===== src/rtl/conv_relu_maxpool.sv =====
`default_nettype none
// ============================================================================
// Module   : conv_relu_maxpool
// Brief    : FP16 ReLU followed by 2x2 stride-2 max pooling on a streamed
//            conv output, using a half-row line buffer of pair maxima.
// Revision : 1.0 - initial release
// ============================================================================
module conv_relu_maxpool #(
    parameter int IMG_W = 8,
    parameter int CNT_W = 8
) (
    input  logic        clk,
    input  logic        rst,
    input  logic [15:0] i_data,
    input  logic        i_valid,
    input  logic        i_clear,
    output logic [15:0] o_data,
    output logic        o_valid
);

    localparam int               c_HALF  = IMG_W / 2;
    localparam int               c_IDX_W = (c_HALF > 1) ? $clog2(c_HALF) : 1;
    localparam logic [CNT_W-1:0] c_LAST  = CNT_W'(IMG_W - 1);

    logic [CNT_W-1:0]   r_col;
    logic               r_row_odd;
    logic [15:0]        r_pair_max;
    logic [15:0]        r_line [c_HALF];

    logic               w_accept;
    logic [15:0]        w_relu;
    logic [15:0]        w_pair;
    logic [15:0]        w_buf;
    logic [15:0]        w_win;
    logic [c_IDX_W-1:0] w_idx;

    // Post-ReLU values are non-negative, so bits 14:0 order them as unsigned.
    assign w_accept = i_valid & ~i_clear;
    assign w_relu   = i_data[15] ? 16'h0000 : i_data;
    assign w_pair   = (w_relu[14:0] > r_pair_max[14:0]) ? w_relu : r_pair_max;
    assign w_idx    = c_IDX_W'(r_col >> 1);
    assign w_buf    = r_line[w_idx];
    assign w_win    = (w_buf[14:0] > w_pair[14:0]) ? w_buf : w_pair;

    // Buffer is always rewritten on the even row before the odd row reads it.
    always_ff @(posedge clk) begin
        if (rst && w_accept && r_col[0] && !r_row_odd) begin
            r_line[w_idx] <= w_pair;
        end
    end

    always_ff @(posedge clk) begin
        if (!rst) begin
            r_col      <= '0;
            r_row_odd  <= 1'b0;
            r_pair_max <= 16'h0000;
            o_data     <= 16'h0000;
            o_valid    <= 1'b0;
        end else begin
            o_valid <= 1'b0;
            if (i_clear) begin
                r_col     <= '0;
                r_row_odd <= 1'b0;
            end else if (i_valid) begin
                if (r_col == c_LAST) begin
                    r_col     <= '0;
                    r_row_odd <= ~r_row_odd;
                end else begin
                    r_col <= r_col + 1'b1;
                end
                if (!r_col[0]) begin
                    r_pair_max <= w_relu;
                end else if (r_row_odd) begin
                    o_data  <= w_win;
                    o_valid <= 1'b1;
                end
            end
        end
    end

endmodule
`default_nettype wire


===== config.mk =====
export PLATFORM = ihp-sg13g2
export DESIGN_NAME = conv_relu_maxpool
export DESIGN_NICKNAME = d
export VERILOG_FILES = /design/src/rtl/conv_relu_maxpool.sv
export SDC_FILE = /design/constraint.sdc
export NUM_CORES = 1
export LEC_CHECK = 0
export BUFFER_PORTS_ARGS = -buffer_cell sg13g2_buf_4
export CAP_MARGIN = 25
export CELL_PAD_IN_SITES_DETAIL_PLACEMENT = 1
export CELL_PAD_IN_SITES_GLOBAL_PLACEMENT = 2
export CORE_MARGIN = 20
export CORE_UTILIZATION = 46
export CTS_BUF_LIST = sg13g2_buf_8
export DETAILED_ROUTE_END_ITERATION = 12
export GPL_TIMING_DRIVEN = 1
export HOLD_SLACK_MARGIN = 0.02
export PLACE_DENSITY = 0.95
export SLEW_MARGIN = 20
export SYNTH_ARGS = -nofsm -noshare
export SYNTH_HDL_FRONTEND = slang
export SYNTH_SLANG_ARGS = --single-unit
export TNS_END_PERCENT = 100

===== constraint.sdc =====
create_clock -name clk -period 6.3 [get_ports clk]
set_input_delay 0.63 -clock clk [delete_from_list [all_inputs] [get_ports clk]]
set_output_delay 0.63 -clock clk [all_outputs]
set_load 0.02 [all_outputs]

After elaboration in Yosys (flattened, before gate mapping):

Memories as Yosys holds them, arrays and structs flattened. A register that Yosys moved wholly into a read port is not among the register bits.
Index checks and enable logic that the tools add are counted.

* bitwise operators: 6
* reductions and logical operators: 9
* add/subtract/negate cells: 1
* multiplexer cells: 9
* equality and inequality tests: 1
* shift operators: 0
* div/mod/pow operators: 0
* $lt $le $gt $ge: 2
* multipliers: 0

Operators with widths (number)
* 16-bit two-way mux: 2
* 15-bit greater-than comparator: 2
* 15-bit two-way mux: 1
* 8-bit by 1-bit adder with 8-bit output, second input constant: 1
* 8-bit by 3-bit == test with 1-bit output, second input constant: 1
* 8-bit two-way mux: 1
* 1-bit inverter: 5
* 2-bit two-way mux: 2
* 4-bit AND reduction: 1
* 4-bit OR reduction: 1
* 1-bit logical AND: 3
* 1-bit two-way mux: 3
* 3-bit AND reduction: 1
* 2-bit AND reduction: 1
* 2-bit OR reduction: 1
* 1-bit bitwise AND: 1
* 1-bit zero test: 1

* output and inout port bits: 17
* flip-flop bits (word level): 42
* input bits: 20
* bits in latches: 0
* RAM bits: 64
* memories: 1
* word-level logic and storage cells: 34
* ROM bits: 0

Memories
* r_line: words 4, bits a word 16, rd ports 1, clocked after memory_dff 1, wr ports 1, line 28 `logic [15:0] r_line [c_HALF];`

Depth between registers and ports, before layout:

Gate-level depths: netlist of run 1.

* depth in word-level cells: 7
* mapped depth: 20
* depth with buffers taken out: 13

Worst setup path after synthesis of run 1:

Ideal clock, no wire load.

* kind: input-to-reg
* from: input port i_data[15]
* to: register o_data[13]
* path slack: 3335 ps
* required time: 6177 ps
* cell stages on the path: 20
* data arrival time: 2841 ps
* path buffers: 7
* setup time: 123 ps
* cells stage by stage: buf_8 buf_16 nand2b_2 a22oi_1 and4_1 and3_1 buf_2 nand2_2 o21ai_1 buf_4 mux2_1 buf_4 xnor2_1 nor4_2 a221oi_1 a221oi_1 buf_4 buf_16 mux2_1 a21oi_2

* word-level cells in the longest chain between the ends: 5

Ends and longest elaborated chain
* start, declared: line 14 `input logic [15:0] i_data,`
* 15-bit two-way mux (*): line 39 `assign w_relu = i_data[15] ? 16'h0000 : i_data;`
* 15-bit greater-than comparator: line 40 `assign w_pair = (w_relu[14:0] > r_pair_max[14:0]) ? w_relu : r_pair_max;`
* 16-bit two-way mux (*): line 40
* 15-bit greater-than comparator: line 43 `assign w_win = (w_buf[14:0] > w_pair[14:0]) ? w_buf : w_pair;`
* 16-bit two-way mux (*): line 43
* end signal, assigned: line 74 `o_data <= w_win;`
* end, declared: line 17 `output logic [15:0] o_data,`

Mark *: on every way between the ends. The rest lies on a longest branch, timed or not.
A chain may end at the register's enable or synchronous reset.

Worst setup path in the final report of run 1:

* from: input port i_data[15]
* to: register o_data[11]

Same word-level chain as after synthesis.

==> run summary, run 1 <==
Status = finished, violations left
Failing checks = fanout limit
Hold buffer count at cts = 0
Num CTS Buffers = 17
DIE AREA = 0.03757 mm^2
Max Freq = 0.2472 GHz
Wl on Metal2 = 12830 um
Nets@finish = 834
Clock Skew = 0.01053 ns
Clock sink count = 102
Number of global-route vias before repair = 5260
Placed insts = 795
Complex-gate fraction of the synthesized area = 0.1632
Max-slew headroom = 0.7215
Io pins = 37
Simple-gate share of the synthesized area = 0.1965
Die X-Extent = 193.8 um
Min Clock Period, post-route = 4.046 ns
Die height = 193.8 um
Final Hold Fails = 0
Post-route DRC violation count = 0
Largest family of logic cells by synthesized area = simple AND/OR/NAND/NOR gates
Mapped Cells = 667
Mapped Area = 0.01088 mm^2
Worst stage delay on the critical path = 0.60 ns
P_leak = 615.6 nW
DR vias/cell = 6.311
Slew @ Worst Pin = 0.6982 ns
TritonCTS clock tree = built
Critical path fanouts, max = 8
Clk root buf = buf_8
H-tree depth = 4
Core ar. = 0.02264 mm^2
Detailed Route Iter0 Violations = 398
Top-count cell post-synth = dfrbpq_1
First-pass GRT wire length = 36350 um
Total wire length = 23170 um
Slack of the critical path = 2.254 ns
XOR/XNOR share of the synthesized area = 0.01734
Detail-routed net length per standard cell = 28.19 um
RePlAce Congestion = 0.4531
Hpwl dp = 18450 um
Distinct cells, synth = 37
Yosys Warn Count = 1
Share of layout cells above drive strength 1 = 0.08881
Post-synthesis mux area share = 0.09769
Seq/Total Area, Yosys = 0.4591
Setup-failing EPs final = 0
Dpl ws = 2.067 ns
CP cell instances = buf_4, buf_1, buf_1, nand2b_2, a22oi_1, a221oi_1, a221oi_1, o21ai_1, buf_1, buf_1, buf_1, nor4_1, a21oi_1, o21ai_1, a221oi_1, a221oi_1, buf_1, mux2_1, a21oi_2
TAP cells = 0
Routed wl Metal3 = 9303 um
Metal4 WL = 1026 um
DRT Pass-1 Iters = 5
WS Path Type = input port to flip-flop
Unrepaired setup endpoints after global routing = no
CP Capture Type = flip-flop
Top cells by area, synth = dfrbpq_1 (46%), a21oi_1 (6.8%), nor2_1 (6.6%)
Synth top cells by count = dfrbpq_1 (102), nor2_1 (99), a21oi_1 (82)
Max_cap viols = 0
Primary FF master, synth = dfrbpq_1
Antenna-violating nets left = 0
Via count = 5188
Area Overhead vs Synth = 13.42%
IO Port Bufs = 35
Leading area contributor after synthesis = dfrbpq_1
Clock latency on the worst-skew pair = 0.24 ns
Post-CTS setup buffer count = 0
Slew Viols, Final = 0
Total Routing Usage GR = 0.08557
Max-fanout violation count = 1
Pwr Density = 127.9 mW/mm^2
Antenna cells = 0
FP Rows = 39
Starting Density = 0.4807
Initial antenna violation count = 0
#FFs+latches synth = 102
CP Launch Type = input port
Crit path DAT = 4.16 ns
Total Power = 0.001579 W
Setup_tns = 0 ns
Max VDD drop = 2.572 mV
Total gr overflow = 0
Gates resized, CTS repair = 0
Critical Path RT = 6.41 ns
Most frequent CP cell = buf_1
Worst Hold Class = flip-flop to flip-flop
Clk slew on worst S/H paths = 0.03 ns
Longest Clk Path Bufs = 2
Final non-filler cell total = 822
Synth Area per Inst = 16.32 um^2
Tcrit/Tclk final = 0.6422
Yosys top cell area share = 0.4591
Worst-path cell with the longest stage delay = a221oi_1
Largest net degree at the start of global routing = 17
[worst max-delay path, delay by kind of cell]
family | cells | cell delay (ns)
compound gates | 9 | 1.79
buf+inv | 7 | 1.11
mux | 1 | 0.22
simple gates | 2 | 0.39
[power breakdown]
group	switching, W	total (W)	internal [W]
Combinational	0.000159	0.000282	0.000123
Sequential	0.0000130	0.000931	0.000918
Clock	0.000163	0.000365	0.000202
[cells by family after synthesis]
kind of cell              count (synthesis)
xor gates and xnor gates                 13
other                                     2
AOI/OAI and AO/OA                       178
and+or+nand+nor                         250
DFF                                     102
muxes                                    42
buffers and inverters                    80
[flip-flops by register name, summed over array words and instances, names as in the netlist, named ones only]
| name | flops |
|---|---|
| r_pair_max | 15 |
| o_data | 15 |
| o_valid | 1 |
| r_row_odd | 1 |
| r_line | 60 |
| r_col | 8 |
[routing by layer]
layer   global-route usage  up-vias  part of all wire
Metal5                   0        -           0.00073
Metal4           0.0009571        4             0.044
Metal3              0.1225      166              0.40
Metal2              0.2310     2428              0.55
Metal1                   -     2590                 -
[layout by cell type (no fill, tap or decap), types with 9 or more instances in the layout]
master	instances
o21ai_1	56
buf_1	43
nand2_1	33
nor2_1	99
a21oi_1	82
dfrbpq_1	102
inv_1	39
xnor2_1	9
a21oi_2	12
mux2_1	26
buf_4	35
a221oi_1	11
nand3_1	13
a22oi_1	14
nand2b_1	27
buf_8	17
and2_1	22
tiehi	102
mux4_1	15
nor2b_1	15
[through the flow]
step | hold slack, ns | util | instance area (um^2)
global placement | 0.2914 | 0.5251 | 11890
global route | 0.3219 | 0.5452 | 12350
finish | 0.3053 | 0.5452 | 12350
detailed placement | 0.2965 | 0.5251 | 11890
CTS | 0.3067 | 0.5452 | 12350
floorplan | 0.2810 | - | 11620
[cell type report]
| type | count | area [um^2] |
|---|---|---|
| Timing Repair Buffer | 78 | 820.1 |
| Clock buffer | 17 | 401.0 |
| Sequential cell | 102 | 4997 |
| Tie cell | 103 | 747.5 |
| Clock inverter | 10 | 54.43 |
| Fill cell | 1563 | 10300 |
| Multi-Input combinational cell | 483 | 5167 |
| Inverter | 29 | 157.9 |
[final timing paths]
check                  to  slack, ns  cells past startpoint    startpoint
min reg2reg  r_line[0][2]       0.31                      2  r_line[0][2]
max reg2reg    o_data[11]       2.68                     14     flip-flop
min          r_line[0][2]       0.31                      2  r_line[0][2]
max            o_data[11]       2.25                     19    i_data[15]
Note: power is estimated with default switching activity, not from simulation.
==> run 2: changes to the inputs <==
--- a/config.mk
+++ b/config.mk
@@ -5,17 +5,18 @@
 export SDC_FILE = /design/constraint.sdc
 export NUM_CORES = 1
 export LEC_CHECK = 0
+export ABC_AREA = 1
 export BUFFER_PORTS_ARGS = -buffer_cell sg13g2_buf_4
 export CAP_MARGIN = 25
 export CELL_PAD_IN_SITES_DETAIL_PLACEMENT = 1
 export CELL_PAD_IN_SITES_GLOBAL_PLACEMENT = 2
 export CORE_MARGIN = 20
-export CORE_UTILIZATION = 46
+export CORE_UTILIZATION = 40
 export CTS_BUF_LIST = sg13g2_buf_8
 export DETAILED_ROUTE_END_ITERATION = 12
 export GPL_TIMING_DRIVEN = 1
 export HOLD_SLACK_MARGIN = 0.02
-export PLACE_DENSITY = 0.95
+export PLACE_DENSITY = 0.93
 export SLEW_MARGIN = 20
 export SYNTH_ARGS = -nofsm -noshare
 export SYNTH_HDL_FRONTEND = slang
==> constraint.sdc (replaced) <==
create_clock -name clk -period 3.85 [get_ports clk]
set_input_delay 0.385 -clock clk [delete_from_list [all_inputs] [get_ports clk]]
set_output_delay 0.385 -clock clk [all_outputs]
set_load 0.02 [all_outputs]
==> run 2 against run 1 <==
Against the previous run: highest routed layer is now Metal4; the flow still finishes with violations (fanout limit); non-clock buffer count rose by 6; sequential power rose by 64%; cell area fell by 3.2%; final cell count rose by 11%; flip-flop and latch count did not move; synthesized cell count rose by 11%; count of clock-buffer cells in the layout did not move; wire length fell by 6.0%; critical path type unchanged; critical path depth rose by 6; first-iteration DRC count fell by 51%.
==> run summary, run 2 <==
Final Hold Fails = 0 (unchanged)
Simple-gate share of the synthesized area = 0.2695 (+0.07300)
Longest Clk Path Bufs = 2 (unchanged)
Post-route DRC violation count = 0 (unchanged)
Core ar. = 0.02492 mm^2 (+10%)
Largest family of logic cells by synthesized area = simple AND/OR/NAND/NOR gates
Area occupied by multi-input gates = 0.004433 mm^2 (-14%)
Die height = 201.1 um (+3.7%)
Io pins = 37 (unchanged)
Failing checks = fanout limit
Seq/Total Area, Yosys = 0.4814 (+0.02230)
XOR/XNOR share of the synthesized area = 0.002797 (-0.01454)
Max VDD drop = 3.158 mV (+23%)
Antenna cells = 0 (unchanged)
First-pass GRT wire length = 35110 um (-3.4%)
DRT Pass-1 Iters = 4 (-1)
TritonCTS clock tree = built
Area Overhead vs Synth = 15.14%
Largest net degree at the start of global routing = 17 (unchanged)
Clock sink count = 102 (unchanged)
Unrepaired setup endpoints after global routing = no
FP Rows = 41 (+5.1%)
Max-slew headroom = 0.7594 (+0.03789)
IO Port Bufs = 35 (unchanged)
Synth Area per Inst = 13.97 um^2 (-14%)
RePlAce Congestion = 0.4935 (+8.9%)
Number of flip-flops in the largest register = 60 (unchanged)
Clk slew on worst S/H paths = 0.03 ns (about the same)
Most frequent CP cell = buf_1
Tcrit/Tclk final = 0.8193
H-tree depth = 4 (unchanged)
Mapped Area = 0.01038 mm^2 (-4.6%)
Yosys top cell area share = 0.4814 (+0.02230)
Critical path fanouts, max = 8 (unchanged)
Clock share of power = 0.237 (+0.006)
Top-count cell post-synth = nand2_1
Critical Path RT = 3.96 ns (-2.45 ns)
P_int = 0.001974 W (+59%)
Worst Hold Class = flip-flop to flip-flop
#FFs+latches synth = 102 (unchanged)
Gates resized, CTS repair = 0 (unchanged)
Crit path DAT = 3.27 ns (-0.89 ns)
Setup_tns = 0 ns (unchanged)
Total wire length = 21770 um (-6.0%)
Detail-routed net length per standard cell = 23.88 um (-15%)
FILL cells = 1842 (+18%)
Share of layout cells above drive strength 1 = 0.1053 (+0.01646)
Setup-failing EPs final = 0 (unchanged)
Total gr overflow = 0 (unchanged)
Clock latency on the worst-skew pair = 0.24 ns (about the same)
Post-CTS setup buffer count = 0 (unchanged)
Worst-path cell with the longest stage delay = buf_1
FF-to-FF path depth = 25 (+11)
Initial antenna violation count = 0 (unchanged)
Status = finished, violations left
Top reg by flops = r_line
Min Clock Period, post-route = 3.154 ns
Synth top cells by count = nand2_1 (124), a21oi_1 (112), dfrbpq_1 (102), nor2_1 (102), inv_1 (73)
Yosys Warn Count = 1 (unchanged)
Regs by FF count = r_line x60, o_data x15, r_pair_max x15
Num CTS Buffers = 17 (unchanged)
WS Path Type = input port to flip-flop
FF/Latch Area = 0.004997 mm^2 (unchanged)
Seq pwr share = 0.598 (+0.008)
P_leak = 763.9 nW (+24%)
Max-fanout violation count = 1 (unchanged)
Most common cell after layout, fill and taps aside = nand2_1
Pwr Density = 213.6 mW/mm^2 (+67%)
Mapped Cells = 743 (+11%)
Gate power share = 0.165 (-0.014)
Final design utilization = 0.4796 (-0.06561)
Sw Share = 0.2264 (+0.01379)
Primary FF master, synth = dfrbpq_1
Sw Pwr = 0.0005778 W (+72%)
Worst path depth = 25 (+6)
Highest-count cells in the layout ignoring fill and taps = nand2_1 (124), a21oi_1 (112), nor2_1 (102), dfrbpq_1 (102), tiehi (102)
Leading area contributor after synthesis = dfrbpq_1
CP delay by family, top = simple AND/OR/NAND/NOR gates
Clk root buf = buf_8
Slew @ Worst Pin = 0.6033 ns (-0.09500 ns)
TAP cells = 0 (unchanged)
Top cells by area, synth = dfrbpq_1 (48%), a21oi_1 (9.8%), nand2_1 (8.7%)
Slew Viols, Final = 0 (unchanged)
Max Freq = 0.3170 GHz
Via count = 5060 (-2.5%)
Hold buffer count at cts = 0 (unchanged)
Nets@finish = 924 (+11%)
Max_cap viols = 0 (unchanged)
Crit path buffers/inverters = 7 (unchanged)
Post-synthesis mux area share = 0.001748 (-0.09594)
Starting Density = 0.4165 (-0.06416)
Detailed Route Iter0 Violations = 195 (-51%)
DR vias/cell = 5.548 (-12%)
Distinct cells, synth = 38 (+2.7%)
Total Power = 0.002552 W (+62%)
Worst stage delay on the critical path = 0.18 ns (-0.42 ns)
Hpwl dp = 17520 um (-5.0%)
Total Routing Usage GR = 0.07531 (-0.01027)
CP Launch Type = input port
Number of global-route vias before repair = 5463 (+3.9%)
Clock Skew = 0.01088 ns (+0.0003409 ns)
Worst hold stages = 2 (unchanged)
Complex-gate fraction of the synthesized area = 0.1529 (-0.01023)
DIE AREA = 0.04044 mm^2 (+7.6%)
Die X-Extent = 201.1 um (+3.7%)
CP Capture Type = flip-flop
Antenna-violating nets left = 0 (unchanged)
-- run 2: cell count changes after synthesis, moves of 25 or more --
cell,previous run,this run
nand2_1,33,124
inv_1,29,73
a21oi_1,82,112
nand2_2,1,27
mux2_1,26,1
nand3_1,13,55
-- run 2: final cells by class --
cell class	count	share of cell area
flip-flops and latches	102	0.4181
multi-input cells	517	0.3709
repair buffers	84	0.07226
tie cells	103	0.06255
inverters	79	0.03811
clock buffers	17	0.03355
clock inverters	10	0.004554
-- run 2: metal layers --
layer,track usage,wire [um]
Metal5,0,0
Metal2,0.1902,12220
Metal4,0,265
Metal3,0.1186,9291
-- run 2: power by group through the flow --
stage                     Clock (W)  Combinational, W  Sequential [W]
after detailed placement          0          0.000416         0.00154
final                      0.000604          0.000422         0.00153
after global placement            0          0.000402         0.00154
after floorplan                   0          0.000328         0.00153
after global routing       0.000658          0.000477         0.00153
after CTS                  0.000620          0.000418         0.00153
-- run 2: final timing paths --
check	startpoint	to	slack, ns
worst max-delay path	i_data[15]	o_data[12]	0.70
worst min-delay path	r_col[3]	r_col[3]	0.30
worst max register to register	r_pair_max[8]	o_data[12]	0.98
worst min register to register	r_col[3]	r_col[3]	0.30
-- run 2: per-stage QoR --
step	setup slack [ns]	area (um^2)	instances	hold WS, ns
2_1_floorplan	1.370	11110	844	0.2644
6_report	0.6955	11950	912	0.2959
3_3_place_gp	0.6335	11500	885	0.2740
4_1_cts	0.7405	11950	912	0.2996
5_1_grt	0.3448	11950	912	0.2979
3_5_place_dp	0.4945	11500	885	0.2900
-- run 2: cells by family (layout without fill, tap and decap cells) --
group / count (synthesis) / after routing
flip-flops: 102 / 102
AO/OA/AOI/OAI: 171 / 171
buffers and inverters: 122 / 190
XOR/XNOR: 2 / 2
AND/OR/NAND/NOR: 343 / 343
multiplexers: 1 / 1
other: 2 / 103
-- run 2: worst min-delay path: stages, from the launching register on --
cell and delay (ns):
dfrbpq_1 0.18, a21oi_1 0.05, nor3_1 0.04
==> run 3: changes to the inputs <==
--- a/config.mk
+++ b/config.mk
@@ -5,13 +5,13 @@
 export SDC_FILE = /design/constraint.sdc
 export NUM_CORES = 1
 export LEC_CHECK = 0
-export ABC_AREA = 1
+export ABC_AREA = 0
 export BUFFER_PORTS_ARGS = -buffer_cell sg13g2_buf_4
 export CAP_MARGIN = 25
 export CELL_PAD_IN_SITES_DETAIL_PLACEMENT = 1
 export CELL_PAD_IN_SITES_GLOBAL_PLACEMENT = 2
 export CORE_MARGIN = 20
-export CORE_UTILIZATION = 40
+export CORE_UTILIZATION = 42
 export CTS_BUF_LIST = sg13g2_buf_8
 export DETAILED_ROUTE_END_ITERATION = 12
 export GPL_TIMING_DRIVEN = 1
==> constraint.sdc (replaced) <==
create_clock -name clk -period 3.13 [get_ports clk]
set_input_delay 0.313 -clock clk [delete_from_list [all_inputs] [get_ports clk]]
set_output_delay 0.313 -clock clk [all_outputs]
set_load 0.02 [all_outputs]
==> run 3 against run 2 <==
Against the previous run: the run still ends with fanout limit unresolved; combinational power rose by 34%; die area fell by 0.10%; cell area rose by 4.8%; critical path depth fell by 6.
==> run summary, run 3 (synthesis gave the netlist of run 1 again) <==
Worst Hold Launch = rst
Antenna cells = 0 (unchanged)
Routed wl Metal3 = 9269 um (-0.24%)
Worst stage delay on the critical path = 0.21 ns (+0.03 ns)
Worst path depth = 19 (-24%)
Highest-count cells in the layout ignoring fill and taps = dfrbpq_1 (102), tiehi (102), nor2_1 (99), a21oi_1 (82), buf_1 (60)
Clock Skew = 0.02076 ns (+0.009880 ns)
Crit Reg-Reg Endpoint = o_data[0]
Total wire length = 23570 um (+8.3%)
Initial antenna violation count = 0 (unchanged)
Max VDD drop = 3.114 mV (-1.4%)
Status = finished, violations left
Max-fanout violation count = 1 (unchanged)
Hold buffer count at cts = 0 (unchanged)
WS Path Type = input port to flip-flop
IO Port Bufs = 35 (unchanged)
Core ar. = 0.02492 mm^2 (unchanged)
Worst r2r src = r_pair_max[5]
DR vias/cell = 6.186 (+11%)
R2R Setup Slk = 0.23 ns (-0.75 ns)
Critical Path RT = 3.23 ns (-0.73 ns)
Top reg by flops = r_line
Die X-Extent = 201.0 um (about the same)
Worst hold slack = 0.2706 ns (-0.02534 ns)
TAP cells = 0 (unchanged)
Regs by FF count = r_line x60, o_data x15, r_pair_max x15
Clock latency on the worst-skew pair = 0.25 ns (about the same)
Nets@finish = 855 (-7.5%)
Final non-filler cell total = 843 (-7.6%)
Crit path buffers/inverters = 6 (-1)
Clock sink count = 102 (unchanged)
FILL cells = 1730 (-6.1%)
Detailed Route Iter0 Violations = 324 (+66%)
Top Layer Used = Metal4
Slew Viols, Final = 0 (unchanged)
Largest net degree at the start of global routing = 17 (unchanged)
Post-route DRC violation count = 0 (unchanged)
Worst hold path endpoint = o_data[4]
Crit path DAT = 3.02 ns (-0.25 ns)
Min Clock Period, post-route = 2.919 ns
Die height = 201.0 um (about the same)
Pwr Density = 253.9 mW/mm^2 (+19%)
Area Overhead vs Synth = 15.02%
H-tree depth = 4 (unchanged)
Clk slew on worst S/H paths = 0.04 ns (about the same)
P_leak = 750.2 nW (-1.8%)
Gates resized, CTS repair = 0 (unchanged)
FP Rows = 41 (unchanged)
Setup-failing EPs final = 0 (unchanged)
Post-DP Area = 0.01206 mm^2 (+4.9%)
Crit path from = i_data[15]
Number of flip-flops in the largest register = 60 (unchanged)
Share of layout cells above drive strength 1 = 0.09134 (-0.01392)
RePlAce Congestion = 0.5253 (+6.4%)
Worst hold stages = 3 (+1)
Num CTS Buffers = 17 (unchanged)
Final Hold Fails = 0 (unchanged)
Failing checks = fanout limit
Worst-path cell with the longest stage delay = buf_1
Total Power = 0.003179 W (+25%)
Via count = 5215 (+3.1%)
Total Routing Usage GR = 0.07967 (+0.004361)
Longest Clk Path Bufs = 2 (unchanged)
Max_cap viols = 0 (unchanged)
Antenna-violating nets left = 0 (unchanged)
Starting Density = 0.4368 (+0.02024)
Max-slew headroom = 0.6447 (-0.1147)
Clk root buf = buf_8
CP delay by family, top = compound AO/OA/AOI/OAI gates
Wl on Metal2 = 13640 um (+12%)
Setup_tns = 0 ns (unchanged)
Tcrit/Tclk final = 0.9325
Max Freq = 0.3426 GHz
First-pass GRT wire length = 36900 um (+5.1%)
Number of global-route vias before repair = 5450 (-0.24%)
DRT Pass-1 Iters = 4 (unchanged)
Worst Hold Class = input port to flip-flop
CP Launch Type = input port
CP Capture Type = flip-flop
Placed insts = 815 (-7.9%)
Detail-routed net length per standard cell = 27.96 um (+17%)
Total gr overflow = 0 (unchanged)
FF-to-FF path depth = 17 (-32%)
Slew @ Worst Pin = 0.8908 ns (+0.2876 ns)
DIE AREA = 0.04040 mm^2 (-0.10%)
Critical path fanouts, max = 8 (unchanged)
Io pins = 37 (unchanged)
CP cell instances = buf_4, buf_1, nand2b_2, a22oi_1, or2_1, a221oi_1, a21oi_2, o21ai_1, buf_2, buf_1, buf_2, mux2_1, nor3_1, o21ai_1, a221oi_1, a221oi_1, buf_1, mux2_1, a21oi_1
Cell area after layout = 0.01252 mm^2 (+4.8%)
Metal4 WL = 668 um (+150%)
Hpwl dp = 19070 um (+8.8%)
TritonCTS clock tree = built
==> run 3: cell types whose count changed in the layout (fill, tap and decap cells not counted), sizes merged, moves of 10 or more <==
| cell | before | now |
|---|---|---|
| inv | 89 | 39 |
| mux4 | 0 | 15 |
| a221oi | 1 | 11 |
| and2 | 1 | 22 |
| nand2b | 4 | 33 |
| buf | 101 | 116 |
| nand3 | 55 | 13 |
| mux2 | 1 | 27 |
| nand2 | 151 | 34 |
| a21oi | 114 | 94 |
==> run 3: metal layers <==
metal	GRT usage	up-vias
Metal5	0	-
Metal4	0.001879	0
Metal3	0.1129	105
Metal2	0.2154	2464
Metal1	-	2646
==> run 3: how the worst max path moves through the flow <==
stage                 endpoint  slack [ns]
floorplan           o_data[13]        0.48
global route         o_data[0]      -0.006
global placement     o_data[5]        0.14
detailed placement   o_data[0]       -0.02
CTS                  o_data[0]        0.22
finish               o_data[0]        0.21
==> run 3: worst reg2reg max path: stages (launching register included) <==
cell and delay [ns]:
dfrbpq_1 0.25, inv_1 0.10, a221oi_1 0.16, o21ai_1 0.12
a221oi_1 0.19, a21oi_2 0.11, o21ai_1 0.19, buf_2 0.18
buf_1 0.15, buf_2 0.15, mux2_1 0.18, nor3_1 0.12
o21ai_1 0.09, a221oi_1 0.17, a221oi_1 0.12, buf_1 0.21
mux2_1 0.18, a21oi_1 0.09
==> run 3: cell type report <==
cell class	count	area [um^2]	area share
Clock buffer	17	401.0	0.03203
Clock inverter	10	54.43	0.004348
Inverter	29	157.9	0.01261
Multi-Input combinational cell	483	5167	0.4128
Sequential cell	102	4997	0.3991
Tie cell	103	747.5	0.05971
Timing Repair Buffer	99	994.3	0.07942
==> run 3: through the flow <==
stage                     worst slack [ns]  utilization
after floorplan                     0.4824            -
after global placement              0.1371       0.4838
after detailed placement          -0.02350       0.4838
after CTS                           0.2163       0.5021
after global routing             -0.005861       0.5024
final                               0.2112       0.5024
==> run 3: power breakdown <==
part | internal, W | switching, W | total, W
logic | 0.000251 | 0.000313 | 0.000565
registers | 0.00185 | 0.0000271 | 0.00188
clock network | 0.000406 | 0.000332 | 0.000738
total | 0.00251 | 0.000672 | 0.00318
==> run 3: repair_timing <==
action,in CTS,in global routing
endpoints found under the hold margin,0,0
setup buffers,0,1
endpoints found under the setup margin,0,3
